===== src/rtl/mem_port_arbiter_pkg.sv =====
// Shared types for the unified memory port arbiter: FSM states, port owner
// and the default word size used for address/data widths.
package mem_port_arbiter_pkg;

  localparam int WORD_SIZE = 32;

  typedef enum logic [2:0] {
    IDLE   = 3'd0,
    F_REQ  = 3'd1,
    D_REQ  = 3'd2,
    F_WAIT = 3'd3,
    D_WAIT = 3'd4
  } memArbState;

  typedef enum logic {
    MEM_OWNER_FETCH = 1'b0,
    MEM_OWNER_DATA  = 1'b1
  } memOwner;

  // Byte-enable pattern used for every read access.
  function automatic logic [WORD_SIZE/8-1:0] read_byte_en();
    return {(WORD_SIZE/8){1'b1}};
  endfunction

endpackage


===== src/rtl/mem_port_arbiter_if.sv =====
// Unified memory port bus: registered request fields from the arbiter,
// grant/response back from the memory.
interface mem_port_arbiter_if
  import mem_port_arbiter_pkg::*;
#(
  parameter int ADDR_WIDTH = WORD_SIZE,
  parameter int DATA_WIDTH = WORD_SIZE
) ();

  logic                    MemReq;
  logic                    MemWrite;
  logic [ADDR_WIDTH-1:0]   MemAdr;
  logic [DATA_WIDTH-1:0]   MemWdata;
  logic [DATA_WIDTH/8-1:0] MemByteEn;
  logic                    MemGrant;
  logic                    MemRvalid;
  logic [DATA_WIDTH-1:0]   MemRdata;

  modport master (
    output MemReq, MemWrite, MemAdr, MemWdata, MemByteEn,
    input  MemGrant, MemRvalid, MemRdata
  );

  modport slave (
    input  MemReq, MemWrite, MemAdr, MemWdata, MemByteEn,
    output MemGrant, MemRvalid, MemRdata
  );

endinterface


===== src/rtl/mem_port_arbiter_req_mux.sv =====
// Selects the fetch or data request fields by owner; the result is the
// next value of the registered memory request.
module mem_req_mux
  import mem_port_arbiter_pkg::*;
#(
  parameter int ADDR_WIDTH = WORD_SIZE,
  parameter int DATA_WIDTH = WORD_SIZE
) (
  input  memOwner                 owner_i,
  input  logic [ADDR_WIDTH-1:0]   fetch_adr_i,
  input  logic                    data_write_i,
  input  logic [ADDR_WIDTH-1:0]   data_adr_i,
  input  logic [DATA_WIDTH-1:0]   data_wdata_i,
  input  logic [DATA_WIDTH/8-1:0] data_be_i,
  output logic                    req_write_o,
  output logic [ADDR_WIDTH-1:0]   req_adr_o,
  output logic [DATA_WIDTH-1:0]   req_wdata_o,
  output logic [DATA_WIDTH/8-1:0] req_be_o
);

  localparam int BE_WIDTH = DATA_WIDTH / 8;

  // Fetches are always full-word reads; loads also read the full word.
  always_comb begin
    req_write_o = 1'b0;
    req_adr_o   = fetch_adr_i;
    req_wdata_o = {DATA_WIDTH{1'b0}};
    req_be_o    = {BE_WIDTH{1'b1}};
    case (owner_i)
      MEM_OWNER_FETCH: begin
        req_write_o = 1'b0;
        req_adr_o   = fetch_adr_i;
        req_wdata_o = {DATA_WIDTH{1'b0}};
        req_be_o    = {BE_WIDTH{1'b1}};
      end
      MEM_OWNER_DATA: begin
        req_write_o = data_write_i;
        req_adr_o   = data_adr_i;
        req_wdata_o = data_wdata_i;
        if (data_write_i) begin
          req_be_o = data_be_i;
        end else begin
          req_be_o = {BE_WIDTH{1'b1}};
        end
      end
      default: begin
        req_write_o = 1'b0;
        req_adr_o   = fetch_adr_i;
        req_wdata_o = {DATA_WIDTH{1'b0}};
        req_be_o    = {BE_WIDTH{1'b1}};
      end
    endcase
  end

endmodule


===== src/rtl/mem_port_arbiter.sv =====
// Shares one memory port between instruction fetch and data access, one
// registered request at a time, with data given priority over fetch.
module mem_port_arbiter
  import mem_port_arbiter_pkg::*;
#(
  parameter int ADDR_WIDTH = WORD_SIZE,
  parameter int DATA_WIDTH = WORD_SIZE
) (
  input  logic                    clk,
  input  logic                    reset,
  input  logic                    FetchReq_F,
  input  logic [ADDR_WIDTH-1:0]   FetchAdr_F,
  input  logic                    Flush_F,
  output logic [DATA_WIDTH-1:0]   FetchData_F,
  output logic                    FetchValid_F,
  input  logic                    DataReq_M,
  input  logic                    DataWrite_M,
  input  logic [ADDR_WIDTH-1:0]   DataAdr_M,
  input  logic [DATA_WIDTH-1:0]   DataWdata_M,
  input  logic [DATA_WIDTH/8-1:0] DataByteEn_M,
  output logic [DATA_WIDTH-1:0]   DataRdata_M,
  output logic                    DataValid_M,
  output logic                    StallFetch,
  output logic                    StallData,
  mem_port_arbiter_if.master      mem
);

  localparam int BE_WIDTH = DATA_WIDTH / 8;

  memArbState              state_q;
  logic                    killed_q;
  logic                    mem_req_q;
  logic                    mem_write_q;
  logic [ADDR_WIDTH-1:0]   mem_adr_q;
  logic [DATA_WIDTH-1:0]   mem_wdata_q;
  logic [BE_WIDTH-1:0]     mem_be_q;
  logic [DATA_WIDTH-1:0]   fetch_data_q;
  logic                    fetch_valid_q;
  logic [DATA_WIDTH-1:0]   data_rdata_q;
  logic                    data_valid_q;

  logic                    issue_d;
  logic                    issue_f;
  memOwner                 owner;
  logic                    req_write_d;
  logic [ADDR_WIDTH-1:0]   req_adr_d;
  logic [DATA_WIDTH-1:0]   req_wdata_d;
  logic [BE_WIDTH-1:0]     req_be_d;

  // Valid gating keeps a requester from reissuing in its release cycle.
  assign issue_d = DataReq_M && !data_valid_q;
  assign issue_f = FetchReq_F && !fetch_valid_q && !Flush_F;
  assign owner   = issue_d ? MEM_OWNER_DATA : MEM_OWNER_FETCH;

  mem_req_mux #(
    .ADDR_WIDTH (ADDR_WIDTH),
    .DATA_WIDTH (DATA_WIDTH)
  ) u_req_mux (
    .owner_i      (owner),
    .fetch_adr_i  (FetchAdr_F),
    .data_write_i (DataWrite_M),
    .data_adr_i   (DataAdr_M),
    .data_wdata_i (DataWdata_M),
    .data_be_i    (DataByteEn_M),
    .req_write_o  (req_write_d),
    .req_adr_o    (req_adr_d),
    .req_wdata_o  (req_wdata_d),
    .req_be_o     (req_be_d)
  );

  // Arbitration FSM, request registers, kill flag and response registers.
  always_ff @(posedge clk) begin
    if (reset) begin
      state_q       <= IDLE;
      killed_q      <= 1'b0;
      mem_req_q     <= 1'b0;
      mem_write_q   <= 1'b0;
      mem_adr_q     <= {ADDR_WIDTH{1'b0}};
      mem_wdata_q   <= {DATA_WIDTH{1'b0}};
      mem_be_q      <= {BE_WIDTH{1'b0}};
      fetch_data_q  <= {DATA_WIDTH{1'b0}};
      fetch_valid_q <= 1'b0;
      data_rdata_q  <= {DATA_WIDTH{1'b0}};
      data_valid_q  <= 1'b0;
    end else begin
      fetch_valid_q <= 1'b0;
      data_valid_q  <= 1'b0;
      case (state_q)
        IDLE: begin
          killed_q <= 1'b0;
          if (issue_d || issue_f) begin
            mem_req_q   <= 1'b1;
            mem_write_q <= req_write_d;
            mem_adr_q   <= req_adr_d;
            mem_wdata_q <= req_wdata_d;
            mem_be_q    <= req_be_d;
            state_q     <= issue_d ? D_REQ : F_REQ;
          end
        end
        F_REQ: begin
          if (Flush_F) begin
            killed_q <= 1'b1;
          end
          if (mem.MemGrant) begin
            mem_req_q <= 1'b0;
            state_q   <= F_WAIT;
          end
        end
        F_WAIT: begin
          if (mem.MemRvalid) begin
            // A flush arriving with the response still discards it.
            if (!(killed_q || Flush_F)) begin
              fetch_data_q  <= mem.MemRdata;
              fetch_valid_q <= 1'b1;
            end
            killed_q <= 1'b0;
            state_q  <= IDLE;
          end else if (Flush_F) begin
            killed_q <= 1'b1;
          end
        end
        D_REQ: begin
          if (mem.MemGrant) begin
            mem_req_q <= 1'b0;
            state_q   <= D_WAIT;
          end
        end
        D_WAIT: begin
          if (mem.MemRvalid) begin
            if (!mem_write_q) begin
              data_rdata_q <= mem.MemRdata;
            end
            data_valid_q <= 1'b1;
            state_q      <= IDLE;
          end
        end
        default: begin
          state_q   <= IDLE;
          killed_q  <= 1'b0;
          mem_req_q <= 1'b0;
        end
      endcase
    end
  end

  assign mem.MemReq    = mem_req_q;
  assign mem.MemWrite  = mem_write_q;
  assign mem.MemAdr    = mem_adr_q;
  assign mem.MemWdata  = mem_wdata_q;
  assign mem.MemByteEn = mem_be_q;

  assign FetchData_F  = fetch_data_q;
  assign FetchValid_F = fetch_valid_q;
  assign DataRdata_M  = data_rdata_q;
  assign DataValid_M  = data_valid_q;

  assign StallFetch = !reset && FetchReq_F && !fetch_valid_q;
  assign StallData  = !reset && DataReq_M && !data_valid_q;

endmodule


===== src/flat_wrapper.sv =====
// flat-port wrapper written by rule: the top's interface ports become plain ports
module mem_port_arbiter_flat import mem_port_arbiter_pkg::*;
#(
  parameter int ADDR_WIDTH = WORD_SIZE,
  parameter int DATA_WIDTH = WORD_SIZE
)
  (clk, reset, FetchReq_F, FetchAdr_F, Flush_F, FetchData_F, FetchValid_F, DataReq_M, DataWrite_M, DataAdr_M, DataWdata_M, DataByteEn_M, DataRdata_M, DataValid_M, StallFetch, StallData, mem_MemReq, mem_MemWrite, mem_MemAdr, mem_MemWdata, mem_MemByteEn, mem_MemGrant, mem_MemRvalid, mem_MemRdata);
  mem_port_arbiter_if #(.ADDR_WIDTH(ADDR_WIDTH), .DATA_WIDTH(DATA_WIDTH)) mem_i ();
  input  logic clk;
  input  logic reset;
  input  logic FetchReq_F;
  input  logic [ADDR_WIDTH-1:0] FetchAdr_F;
  input  logic Flush_F;
  output logic [DATA_WIDTH-1:0] FetchData_F;
  output logic FetchValid_F;
  input  logic DataReq_M;
  input  logic DataWrite_M;
  input  logic [ADDR_WIDTH-1:0] DataAdr_M;
  input  logic [DATA_WIDTH-1:0] DataWdata_M;
  input  logic [DATA_WIDTH/8-1:0] DataByteEn_M;
  output logic [DATA_WIDTH-1:0] DataRdata_M;
  output logic DataValid_M;
  output logic StallFetch;
  output logic StallData;
  output wire logic [$bits(mem_i.MemReq)-1:0] mem_MemReq;
  output wire logic [$bits(mem_i.MemWrite)-1:0] mem_MemWrite;
  output wire logic [$bits(mem_i.MemAdr)-1:0] mem_MemAdr;
  output wire logic [$bits(mem_i.MemWdata)-1:0] mem_MemWdata;
  output wire logic [$bits(mem_i.MemByteEn)-1:0] mem_MemByteEn;
  input wire logic [$bits(mem_i.MemGrant)-1:0] mem_MemGrant;
  input wire logic [$bits(mem_i.MemRvalid)-1:0] mem_MemRvalid;
  input wire logic [$bits(mem_i.MemRdata)-1:0] mem_MemRdata;
  assign mem_MemReq = mem_i.MemReq;
  assign mem_MemWrite = mem_i.MemWrite;
  assign mem_MemAdr = mem_i.MemAdr;
  assign mem_MemWdata = mem_i.MemWdata;
  assign mem_MemByteEn = mem_i.MemByteEn;
  assign mem_i.MemGrant = mem_MemGrant;
  assign mem_i.MemRvalid = mem_MemRvalid;
  assign mem_i.MemRdata = mem_MemRdata;
  mem_port_arbiter #(.ADDR_WIDTH(ADDR_WIDTH), .DATA_WIDTH(DATA_WIDTH)) u_core (.clk(clk), .reset(reset), .FetchReq_F(FetchReq_F), .FetchAdr_F(FetchAdr_F), .Flush_F(Flush_F), .FetchData_F(FetchData_F), .FetchValid_F(FetchValid_F), .DataReq_M(DataReq_M), .DataWrite_M(DataWrite_M), .DataAdr_M(DataAdr_M), .DataWdata_M(DataWdata_M), .DataByteEn_M(DataByteEn_M), .DataRdata_M(DataRdata_M), .DataValid_M(DataValid_M), .StallFetch(StallFetch), .StallData(StallData), .mem(mem_i));
endmodule

===== config.mk =====
export PLATFORM = asap7
export DESIGN_NAME = mem_port_arbiter_flat
export DESIGN_NICKNAME = d
export VERILOG_FILES = /design/src/rtl/mem_port_arbiter_pkg.sv /design/src/rtl/mem_port_arbiter_if.sv /design/src/rtl/mem_port_arbiter_req_mux.sv /design/src/rtl/mem_port_arbiter.sv /design/src/flat_wrapper.sv
export SDC_FILE = /design/constraint.sdc
export NUM_CORES = 1
export LEC_CHECK = 0
export ABC_AREA = 1
export BUFFER_PORTS_ARGS = -buffer_cell BUFx2_ASAP7_75t_R
export CAP_MARGIN = 10
export CORE_UTILIZATION = 52
export CORNER = BC
export CTS_BUF_LIST = BUFx4_ASAP7_75t_R
export CTS_CLUSTER_SIZE = 25
export DETAILED_ROUTE_END_ITERATION = 10
export PLACE_DENSITY = 0.83
export SLEW_MARGIN = 40
export SYNTH_ARGS = -nofsm -noshare
export SYNTH_HDL_FRONTEND = slang
export SYNTH_SLANG_ARGS = --single-unit

===== constraint.sdc =====
# times in ps, capacitances in fF
create_clock -name clk -period 207 [get_ports clk]
set_input_delay 10.35 -clock clk [delete_from_list [all_inputs] [get_ports clk]]
set_output_delay 10.35 -clock clk [all_outputs]
set_load 2 [all_outputs]

==> flow_summary.json, run 1 <==
{
  "status": "finished, final reports clean",
  "r2r_cells": 7,
  "hold_end": "u_core.mem.MemAdr[18]",
  "ff2ff_setup_slack_ps": 2,
  "die_w_um": 15.50,
  "drive_gt1_share_pct": 55.28,
  "finalHoldViolCount": 0,
  "p_int_uw": 2472,
  "clk_latency_ps": 54,
  "diodes": 0,
  "max_stage_delay_ps": 53,
  "firstDrtPassIters": 4,
  "place_congestion": 0.5639,
  "final_nets": 1491,
  "min_from": "DataAdr_M[18]",
  "rsz0062_at_grt": "true",
  "end_kind": "flip-flop",
  "synth_nets": 859,
  "synth_area_um2": 94.77,
  "postRouteAntennaNets": 0,
  "syn_to_final_growth_pct": 54.17,
  "relSlewSlack_pct": 60.59,
  "layout_min_cycle_time_ps": 204.6,
  "start_util_pct": 53.27,
  "p_sw_share_pct": 37.88,
  "die_h_um": 15.50,
  "root_buffer": "BUFx4",
  "power.density_nw_per_um2": 27240,
  "synth_seq_area_share_pct": 43.08,
  "core_area_um2": 177.9,
  "final-setup-viol-count": 0,
  "portBuffers": 277,
  "slew_viol_final": 0,
  "fmax_ghz": 4.888,
  "p_leak_uw": 0.08369,
  "drc": 0,
  "numPlacedInstances": 1066,
  "p_seq_share_pct": 37.7,
  "grt.total_usage_pct": 12.60,
  "cp.required_ps": 254,
  "timing.rr.start": "u_core.state_q[1]",
  "synth_top_area_share_pct": 43.08,
  "rows": 49,
  "yosysTopAreaCell": "DFFHQNx1",
  "stdcell_area_um2": 146.1,
  "timing.hold.ws_ps": 2.688,
  "drtIter0Drc": 151,
  "final.setup_skew_ps": 2.934,
  "syn_inst": 719,
  "critical_path.max_fanout": 24,
  "wl_m2_um": 967,
  "synth_seq_cells": 140,
  "grt_max_degree": 76,
  "crit_chain": "NAND3x1 > INVx1 > NAND2x2 > INVx5 > BUFx6f > AOI21x1 > BUFx2",
  "cts-buffers-inserted": 17,
  "grt_pass1_vias": 8059,
  "path_class": "reg -> reg",
  "maxCapViolCount": 0,
  "p_comb_share_pct": 44.5,
  "grt_pass1_wl_mm": 3.967,
  "cts.htree.levels": 4,
  "holdPathStages": 6,
  "fin_crit_sh_pct": 98.83,
  "reg2reg_to": "u_core.mem.MemAdr[13]",
  "clk_pin_slew_ps": 19,
  "cts_tree": "done",
  "m3_length_mm": 1.503,
  "routed_wl_mm": 2.968,
  "clock_path_buffers": 2,
  "synth_cell_types": 24,
  "min_path_type": "in -> reg",
  "dpl.hpwl_mm": 1.631,
  "startpoint_type": "flip-flop",
  "wire_per_inst_um": 2.030,
  "fin_cells": 1462,
  "yosysWarnings": 1,
  "crit_path_top_delay_cell": "DFFHQNx2",
  "dpl_cell_area_um2": 115.7,
  "power.switching_uw": 1508,
  "pin_count": 278,
  "syn_avg_cell_area_um2": 0.1318,
  "wl_m4_um": 344,
  "clockPowerShare_pct": 17.8,
  "die_area_um2": 240.3,
  "numClockSinks": 140,
  "overflow": 0,
  "arrival_ps": 252,
  "worst_slew_pin_slew_ps": 126.1,
  "vias": 9372,
  "viasPerCell": 6.410,
  "synth_area_leaders": "DFFHQNx1 43%, AOI21x1 13%, INVx1 6.8%, AOI211x1 5.9%, OAI21x1 4.8%",
  "irDropWorstVdd_v": 0.01003
}
[cells in the mapped netlist]
cell and number:
NAND3x1 6, BUFx4f 5, NAND2x1 6, DFFHQNx1 140, AO221x1 1, AO22x1 32
AOI211x1 32, INVx2 1, INVx1 147, OR2x2 1, INVx5 1, AOI21x1 103
OA21x2 10, BUFx2 30, AO21x1 33, BUFx12f 3, NAND2x2 3, NOR2x1 41
AND3x1 34, AND3x4 1, OAI21x1 39, BUFx6f 4, BUFx3 12, AND2x2 34
[state kept, by name, indices dropped and copies added, names as in the netlist]
| signal | cells |
|---|---|
| u_core.state_q | 3 |
| u_core.mem.MemAdr | 32 |
| u_core.mem.MemByteEn | 4 |
| u_core.mem.MemReq | 1 |
| u_core.DataRdata_M | 32 |
| u_core.killed_q | 1 |
| u_core.FetchValid_F | 1 |
| u_core.DataValid_M | 1 |
| u_core.FetchData_F | 32 |
| u_core.mem.MemWdata | 32 |
| u_core.mem.MemWrite | 1 |
[metrics by stage]
| step | setup slack, ps | power [µW] | setup TNS, ps | utilization, % |
|---|---|---|---|---|
| floorplan | 21.97 | 2672 | 0 | - |
| detailed placement | 14.12 | 2981 | 0 | 65.06 |
| global route | -3.143 | 4073 | -12.07 | 82.13 |
| finish | 2.426 | 3980 | 0 | 82.13 |
| CTS | 3.509 | 3827 | 0 | 76.12 |
| global placement | 15.73 | 2968 | 0 | 65.06 |
[kinds of logic after synthesis]
kind of cell	after synthesis	share of synthesized area, %
and+or+nand+nor	126	12.40
AOI/OAI and AO/OA	250	32.09
DFF	140	43.08
buffers and inverters	203	12.43
[timing repair]
item / 4_1_cts / 5_1_grt
setup buffers: 0 / 7
hold buffers: 220 / 137
hold endpoints to repair: 139 / 96
resized for setup: 0 / 3
endpoints found under the setup margin: 0 / 31
[layout make-up]
type                            instances  area [µm²]
Multi-Input combinational cell        376       42.22
Clock buffer                           18       1.837
Fill cell                             646       31.78
Inverter                              149       6.605
Tap cell                               98       2.858
Timing Repair Buffer                  667       49.92
Clock inverter                         14       1.808
Sequential cell                       140       40.85
[layout by cell type, fill, tap and decap left out]
cell / synthesis / routed
INVx4: 0 / 2
BUFx3: 12 / 20
DFFHQNx2: 0 / 2
CKINVDCx5p33: 0 / 1
OR2x2: 1 / 1
NAND2x2: 3 / 4
AND2x2: 34 / 34
INVx3: 0 / 4
NOR2x1: 41 / 41
AND3x1: 34 / 34
NAND3x1: 6 / 6
BUFx6f: 4 / 12
INVx1: 147 / 146
BUFx4: 0 / 18
OA21x2: 10 / 10
OAI21x1: 39 / 39
AOI21x1: 103 / 103
CKINVDCx6p67: 0 / 1
DFFHQNx1: 140 / 138
AND3x4: 1 / 1
AO221x1: 1 / 1
INVx2: 1 / 2
BUFx2: 30 / 634
AOI211x1: 32 / 32
NAND2x1: 6 / 5
AO21x1: 33 / 33
INVx5: 1 / 3
AO22x1: 32 / 32
BUFx10: 0 / 1
INVx6: 0 / 4
[layer usage]
layer	global-route usage, %	part of all wire [%]
M2	26.91	33
M3	24.68	51
M4	5.308	12
M5	4.791	5.2
M6	0	0
M7	0	0
[power by group through the flow]
stage               registers [µW]  logic [µW]  clock network, µW
floorplan                     1510        1160                  0
global placement              1530        1440                  0
detailed placement            1530        1450                  0
CTS                           1490        1630                705
global route                  1510        1830                735
finish                        1500        1770                707
[critical path, delay by kind of cell, from the launching register on]
family / cells / cell delay, ps
and+or+nand+nor: 2 / 48
buffers and inverters: 4 / 77
DFF: 1 / 53
AOI/OAI and AO/OA: 1 / 10
[worst max path at each step]
stage	depth (start not counted)	start	slack, ps	to
global route	7	u_core.state_q[1]	-3	u_core.mem.MemAdr[13]
detailed placement	7	u_core.state_q[0]	14	u_core.FetchData_F[5]
floorplan	8	u_core.state_q[0]	22	u_core.FetchData_F[13]
CTS	8	u_core.state_q[0]	4	u_core.FetchData_F[2]
global placement	7	u_core.state_q[0]	16	u_core.FetchData_F[4]
finish	7	u_core.state_q[1]	2	u_core.mem.MemAdr[13]
(Power assumes the default switching activity.)
==> run 2, diff against run 1 <==
SETUP_SLACK_MARGIN = 15.0   (was default)
==> run 2 against run 1 <==
Setup slack better by 13 ps. Register-to-register slack better by 13 ps. Sequential share of layout area up 0.31 points. Largest power group unchanged.
==> flow_summary.json, run 2 (synthesis results as in run 1) <==
{
  "rsz0062_at_grt": "true",
  "grt_max_degree": 76,
  "die_w_um": 15.50,
  "status": "finished, final reports clean",
  "min_path_type": "in -> reg",
  "grt_pass1_wl_mm": 3.997,
  "die_h_um": 15.50,
  "arrival_ps": 239,
  "numClockSinks": 140,
  "rows": 49,
  "path_class": "reg -> reg",
  "nFillCells": 656,
  "final_nets": 1465,
  "crit_chain": "NAND3x2 > INVx1 > NAND2x2 > BUFx6f > AO21x1 > AOI21x1 > BUFx2",
  "drive_gt1_share_pct": 54.71,
  "end_kind": "flip-flop",
  "clk_latency_ps": 54,
  "layout_min_cycle_time_ps": 191.7,
  "pin_count": 278,
  "diodes": 0,
  "cp.required_ps": 254,
  "firstDrtPassIters": 4,
  "final_common_cell": "BUFx2",
  "fin_cells": 1436,
  "cts-buffers-inserted": 17,
  "max_stage_delay_ps": 55,
  "clk_pin_slew_ps": 20,
  "finalSetupTns_ps": 0,
  "die_area_um2": 240.3,
  "reg2reg_to": "u_core.mem.MemAdr[3]",
  "grt_pass1_vias": 8204,
  "hold_end": "u_core.mem.MemAdr[28]",
  "cts.htree.levels": 4,
  "viasPerCell": 6.373,
  "portBuffers": 277,
  "start_util_pct": 53.27,
  "power.density_nw_per_um2": 27030,
  "maxCapViolCount": 0,
  "final-setup-viol-count": 0,
  "crit_path_top_delay_cell": "DFFHQNx2",
  "dpl.hpwl_mm": 1.631,
  "syn_to_final_growth_pct": 52.55,
  "final.setup_skew_ps": 2.651,
  "grt.total_usage_pct": 12.77,
  "drtIter0Drc": 174,
  "final_cell_mix": "606 x BUFx2, 145 x INVx1, 137 x DFFHQNx1",
  "overflow": 0,
  "r2r_cells": 7,
  "timing.hold.ws_ps": 1.406,
  "core_area_um2": 177.9,
  "routed_wl_mm": 2.923,
  "drc": 0,
  "p_leak_uw": 0.08279,
  "cts_tree": "done",
  "startpoint_type": "flip-flop",
  "root_buffer": "BUFx4",
  "min_from": "DataAdr_M[28]",
  "finalHoldViolCount": 0,
  "fmax_ghz": 5.215,
  "clock_path_buffers": 2,
  "critical_path.max_fanout": 41,
  "wire_per_inst_um": 2.036,
  "postRouteAntennaNets": 0,
  "fin_crit_sh_pct": 92.63,
  "numPlacedInstances": 1066,
  "place_congestion": 0.5639,
  "relSlewSlack_pct": 58.26,
  "ff2ff_setup_slack_ps": 15,
  "irDropWorstVdd_v": 0.01039,
  "vias": 9152,
  "slew_viol_final": 0,
  "holdPathStages": 6,
  "timing.rr.start": "u_core.state_q[2]",
  "worst_slew_pin_slew_ps": 133.6
}
==> run 2: cell types whose count changed in the layout (fill, tap and decap cells not counted), sizes merged <==
cell,before,now
BUF,685,659
==> run 2: worst max-delay path: cells and delay by family (launching register included) <==
family | cells | cell delay, ps
buffers and inverters | 3 | 56
DFF | 1 | 55
and+or+nand+nor | 2 | 28
AOI/OAI and AO/OA | 2 | 37
==> run 2: worst max-delay path by stage <==
stage	start	endpoint	slack, ps	cells past startpoint
final	u_core.state_q[2]	u_core.mem.MemAdr[3]	15	7
after global routing	u_core.state_q[2]	u_core.mem.MemAdr[3]	12	7
after CTS	u_core.state_q[2]	u_core.DataRdata_M[23]	16	6
after detailed placement	u_core.state_q[0]	u_core.FetchData_F[5]	14	7
after global placement	u_core.state_q[0]	u_core.FetchData_F[4]	16	7
after floorplan	u_core.state_q[0]	u_core.FetchData_F[13]	22	8
==> run 2: layout make-up <==
class	count	area (µm²)	share of cell area, %
Clock inverter	14	1.808	1.251
Clock buffer	18	1.837	1.271
Tap cell	98	2.858	1.977
Inverter	149	6.619	4.578
Sequential cell	140	40.87	28.27
Multi-Input combinational cell	376	42.41	29.34
Timing Repair Buffer	641	48.17	33.32
==> run 2: power breakdown <==
group / internal (µW) / switching (µW)
clock: 259 / 445
combinational: 779 / 923
sequential: 1380 / 119
total: 2420 / 1490
==> run 2: stage by stage <==
| stage | instance area, µm² | utilization, % | total power (µW) | setup WS, ps |
|---|---|---|---|---|
| 6_report | 144.6 | 81.27 | 3908 | 15.25 |
| 5_1_grt | 144.6 | 81.27 | 4002 | 11.95 |
| 3_3_place_gp | 115.7 | 65.06 | 2968 | 15.73 |
| 2_1_floorplan | 94.77 | - | 2672 | 21.97 |
| 3_5_place_dp | 115.7 | 65.06 | 2981 | 14.12 |
| 4_1_cts | 135.5 | 76.18 | 3771 | 15.53 |
==> run 2: metal layers <==
layer  vias to the layer above  wire length, µm  GRT usage [%]
M7                           -                0              0
M6                           0                0              0
M5                           0              131          4.791
M4                         155              361          5.357
M3                         778             1506          25.72
M2                        4685              925          26.49
M1                        3534                -              -
==> run 2: repair_timing <==
action	in CTS	in global routing
pin swaps	0	3
endpoints found under the hold margin	139	66
hold buffers	221	108
resized for setup	2	8
setup buffers	0	9
setup endpoints to repair	15	99
==> run 3, diff against run 2 <==
CORE_UTILIZATION = 53   (was 52)
RECOVER_POWER = 50   (was default)
SYNTH_HIERARCHICAL = 1   (was default)
SYNTH_MINIMUM_KEEP_SIZE = 0   (was default)
==> run 3 against run 2 <==
Area after synthesis rose by 7.1%. Sequential share of layout area shrank 0.36 points. Hold slack improved by 1.1 ps. Via count grew 2.0%. Largest cell class is now multi-input gates. Register-to-register slack about the same. Total power up 7.6%. Die area grew 4.4%. Critical endpoint is now u_core/mem.MemAdr[11]. Final area rose by 1.2%. Global-route usage down 0.085 points. Wire length grew 1.5%.
==> flow_summary.json, run 3 <==
{
  "layout_min_cycle_time_ps": 192.3,
  "grt_pass1_vias": 8682,
  "synthFlopType": "DFFHQNx1",
  "finalHoldViolCount": 0,
  "numPlacedInstances": 1136,
  "rsz0062_at_grt": "true",
  "syn_to_final_growth_pct": 44.22,
  "syn_avg_cell_area_um2": 0.1278,
  "power.density_nw_per_um2": 28730,
  "ff2ff_setup_slack_ps": 15,
  "rows": 50,
  "r2r_cells": 6,
  "stdcell_area_um2": 146.4,
  "async_flop_share_pct": 0,
  "drtIter0Drc": 162,
  "root_buffer": "BUFx4",
  "drc": 0,
  "place_congestion": 0.5715,
  "drive_gt1_share_pct": 64.04,
  "syn_inst": 794,
  "cts_tree": "done",
  "grt_pass1_wl_mm": 4.094,
  "cts-buffers-inserted": 17,
  "overflow": 0,
  "viasPerCell": 6.298,
  "final_cell_mix": "590 x BUFx2, 147 x INVx1, 139 x OA21x2",
  "timing.rr.start": "u_core/state_q[2]",
  "min_from": "mem_MemGrant",
  "fin_cells": 1482,
  "holdPathStages": 6,
  "yosysWarnings": 34,
  "min_path_type": "in -> reg",
  "synth_nets": 934,
  "die_w_um": 15.84,
  "die_h_um": 15.84,
  "clock_path_buffers": 2,
  "path_common_cell": "OA21x2",
  "crit_chain": "NAND2x2 > NOR2x2 > AND2x4 > BUFx6f > OA21x2 > OA21x2",
  "yosysTopAreaCell": "DFFHQNx1",
  "clk_pin_slew_ps": 19,
  "end_kind": "flip-flop",
  "irDropWorstVdd_v": 0.008295,
  "multi_input_area_um2": 47.05,
  "wire_per_inst_um": 2.002,
  "final-setup-viol-count": 0,
  "slew_viol_final": 0,
  "nFillCells": 745,
  "status": "finished, final reports clean",
  "fmax_ghz": 5.201,
  "cp_top_family": "flip-flops",
  "fin_crit_sh_pct": 92.89,
  "crit_path_top_delay_cell": "DFFHQNx1",
  "critical_path.max_fanout": 43,
  "grt.total_usage_pct": 12.68,
  "synth_top_area_share_pct": 40.22,
  "synth_area_um2": 101.5,
  "maxCapViolCount": 0,
  "synth_most_common_cell": "INVx1",
  "cts.htree.levels": 4,
  "numClockSinks": 140,
  "vias": 9333,
  "startpoint_type": "flip-flop",
  "routed_wl_mm": 2.967,
  "regArea_um2": 40.85,
  "arrival_ps": 239,
  "firstDrtPassIters": 4,
  "worst_slew_pin_slew_ps": 88.88,
  "dpl.hpwl_mm": 1.681,
  "clk_latency_ps": 54,
  "dpl_cell_area_um2": 120.4,
  "pin_count": 278,
  "synth_seq_area_share_pct": 40.22,
  "core_area_um2": 185.9,
  "startpoint": "u_core/state_q[2]",
  "relSlewSlack_pct": 72.22,
  "grt_max_degree": 44,
  "reg2reg_to": "u_core/mem.MemAdr[11]",
  "max_stage_delay_ps": 59,
  "synth_cell_types": 27,
  "synth_area_leaders": "DFFHQNx1 40%, OA21x2 14%, NAND2x1 9.6%, INVx1 6.4%, OAI21x1 4.5%",
  "postRouteAntennaNets": 0,
  "final.setup_skew_ps": 3.279,
  "final_nets": 1510,
  "start_util_pct": 54.60,
  "die_area_um2": 250.8,
  "finalSetupTns_ps": 0,
  "synth_seq_cells": 140,
  "cp.required_ps": 254,
  "portBuffers": 277,
  "p_leak_uw": 0.09280,
  "path_class": "reg -> reg",
  "final_common_cell": "BUFx2",
  "hold_end": "u_core/state_q[2]",
  "yosys-top-cells-count": "148 x INVx1, 140 x DFFHQNx1, 139 x OA21x2, 111 x NAND2x1, 39 x OAI21x1",
  "crit_buf_inv": 1,
  "diodes": 0
}
[run 3: worst register-to-register path, delay by kind of cell (launching register included)]
kind                   cells  stage delay, ps
AO/OA/AOI/OAI              2              61
flip-flops                 1              59
AND/OR/NAND/NOR            3              44
buffers and inverters      1              21
[run 3: layout make-up]
cell class                 instances  area share (%)
multi-input combinational        444           32.14
timing repair buffer             614           31.22
sequential                       140           27.91
inverter                         153           4.732
tap                              100           1.992
clock buffer                      17           1.185
clock inverter                    14          0.8168
[run 3: stage by stage]
stage | util (%) | power [µW] | setup slack, ps | hold WS [ps]
5_1_grt | 78.74 | 4311 | 13.45 | 0.2758
6_report | 78.74 | 4205 | 14.72 | 2.555
3_3_place_gp | 64.75 | 3366 | 16.31 | 27.41
4_1_cts | 75.54 | 4101 | 15.30 | -20.12
2_1_floorplan | - | 2997 | 25.98 | 10.89
3_5_place_dp | 64.75 | 3379 | 13.93 | 26.98
[run 3: cells by family (layout without fill, tap and decap cells)]
logic type	Yosys count	after routing	share of synthesized area, %
buffers and inverters	210	798	13.60
DFF	140	140	40.22
and+or+nand+nor	193	193	19.41
AOI/OAI and AO/OA	251	251	26.76
[run 3: power breakdown]
part | switching [µW] | leakage [µW] | internal [µW] | total [µW]
combinational | 1010 | 0.0677 | 958 | 1970
sequential | 115 | 0.0229 | 1470 | 1580
clock | 418 | 0.00217 | 237 | 655
total | 1550 | 0.0928 | 2660 | 4210
[run 3: worst max path at each step]
stage / endpoint / cells past startpoint
final: u_core/mem.MemAdr[11] / 6
after global placement: u_core/mem.MemAdr[11] / 6
after floorplan: u_core/DataRdata_M[10] / 7
after global routing: u_core/DataRdata_M[8] / 6
after CTS: u_core/mem.MemAdr[16] / 6
after detailed placement: u_core/mem.MemAdr[12] / 6
[run 3: repair_timing]
item	in CTS	in global routing
hold buffers	235	77
setup endpoints to repair	0	104
setup buffers	0	3
resized for setup	0	4
endpoints found under the hold margin	140	38
[run 3: layer usage]
layer | track usage [%] | wire [µm] | share of wire (%) | vias to the layer above
M1 | - | - | - | 3632
M2 | 24.59 | 934 | 31 | 4826
M3 | 26.35 | 1506 | 51 | 736
M4 | 7.012 | 389 | 13 | 139
M5 | 3.883 | 136 | 4.6 | 0
M6 | 0 | 0 | 0 | 0
M7 | 0 | 0 | 0 | -
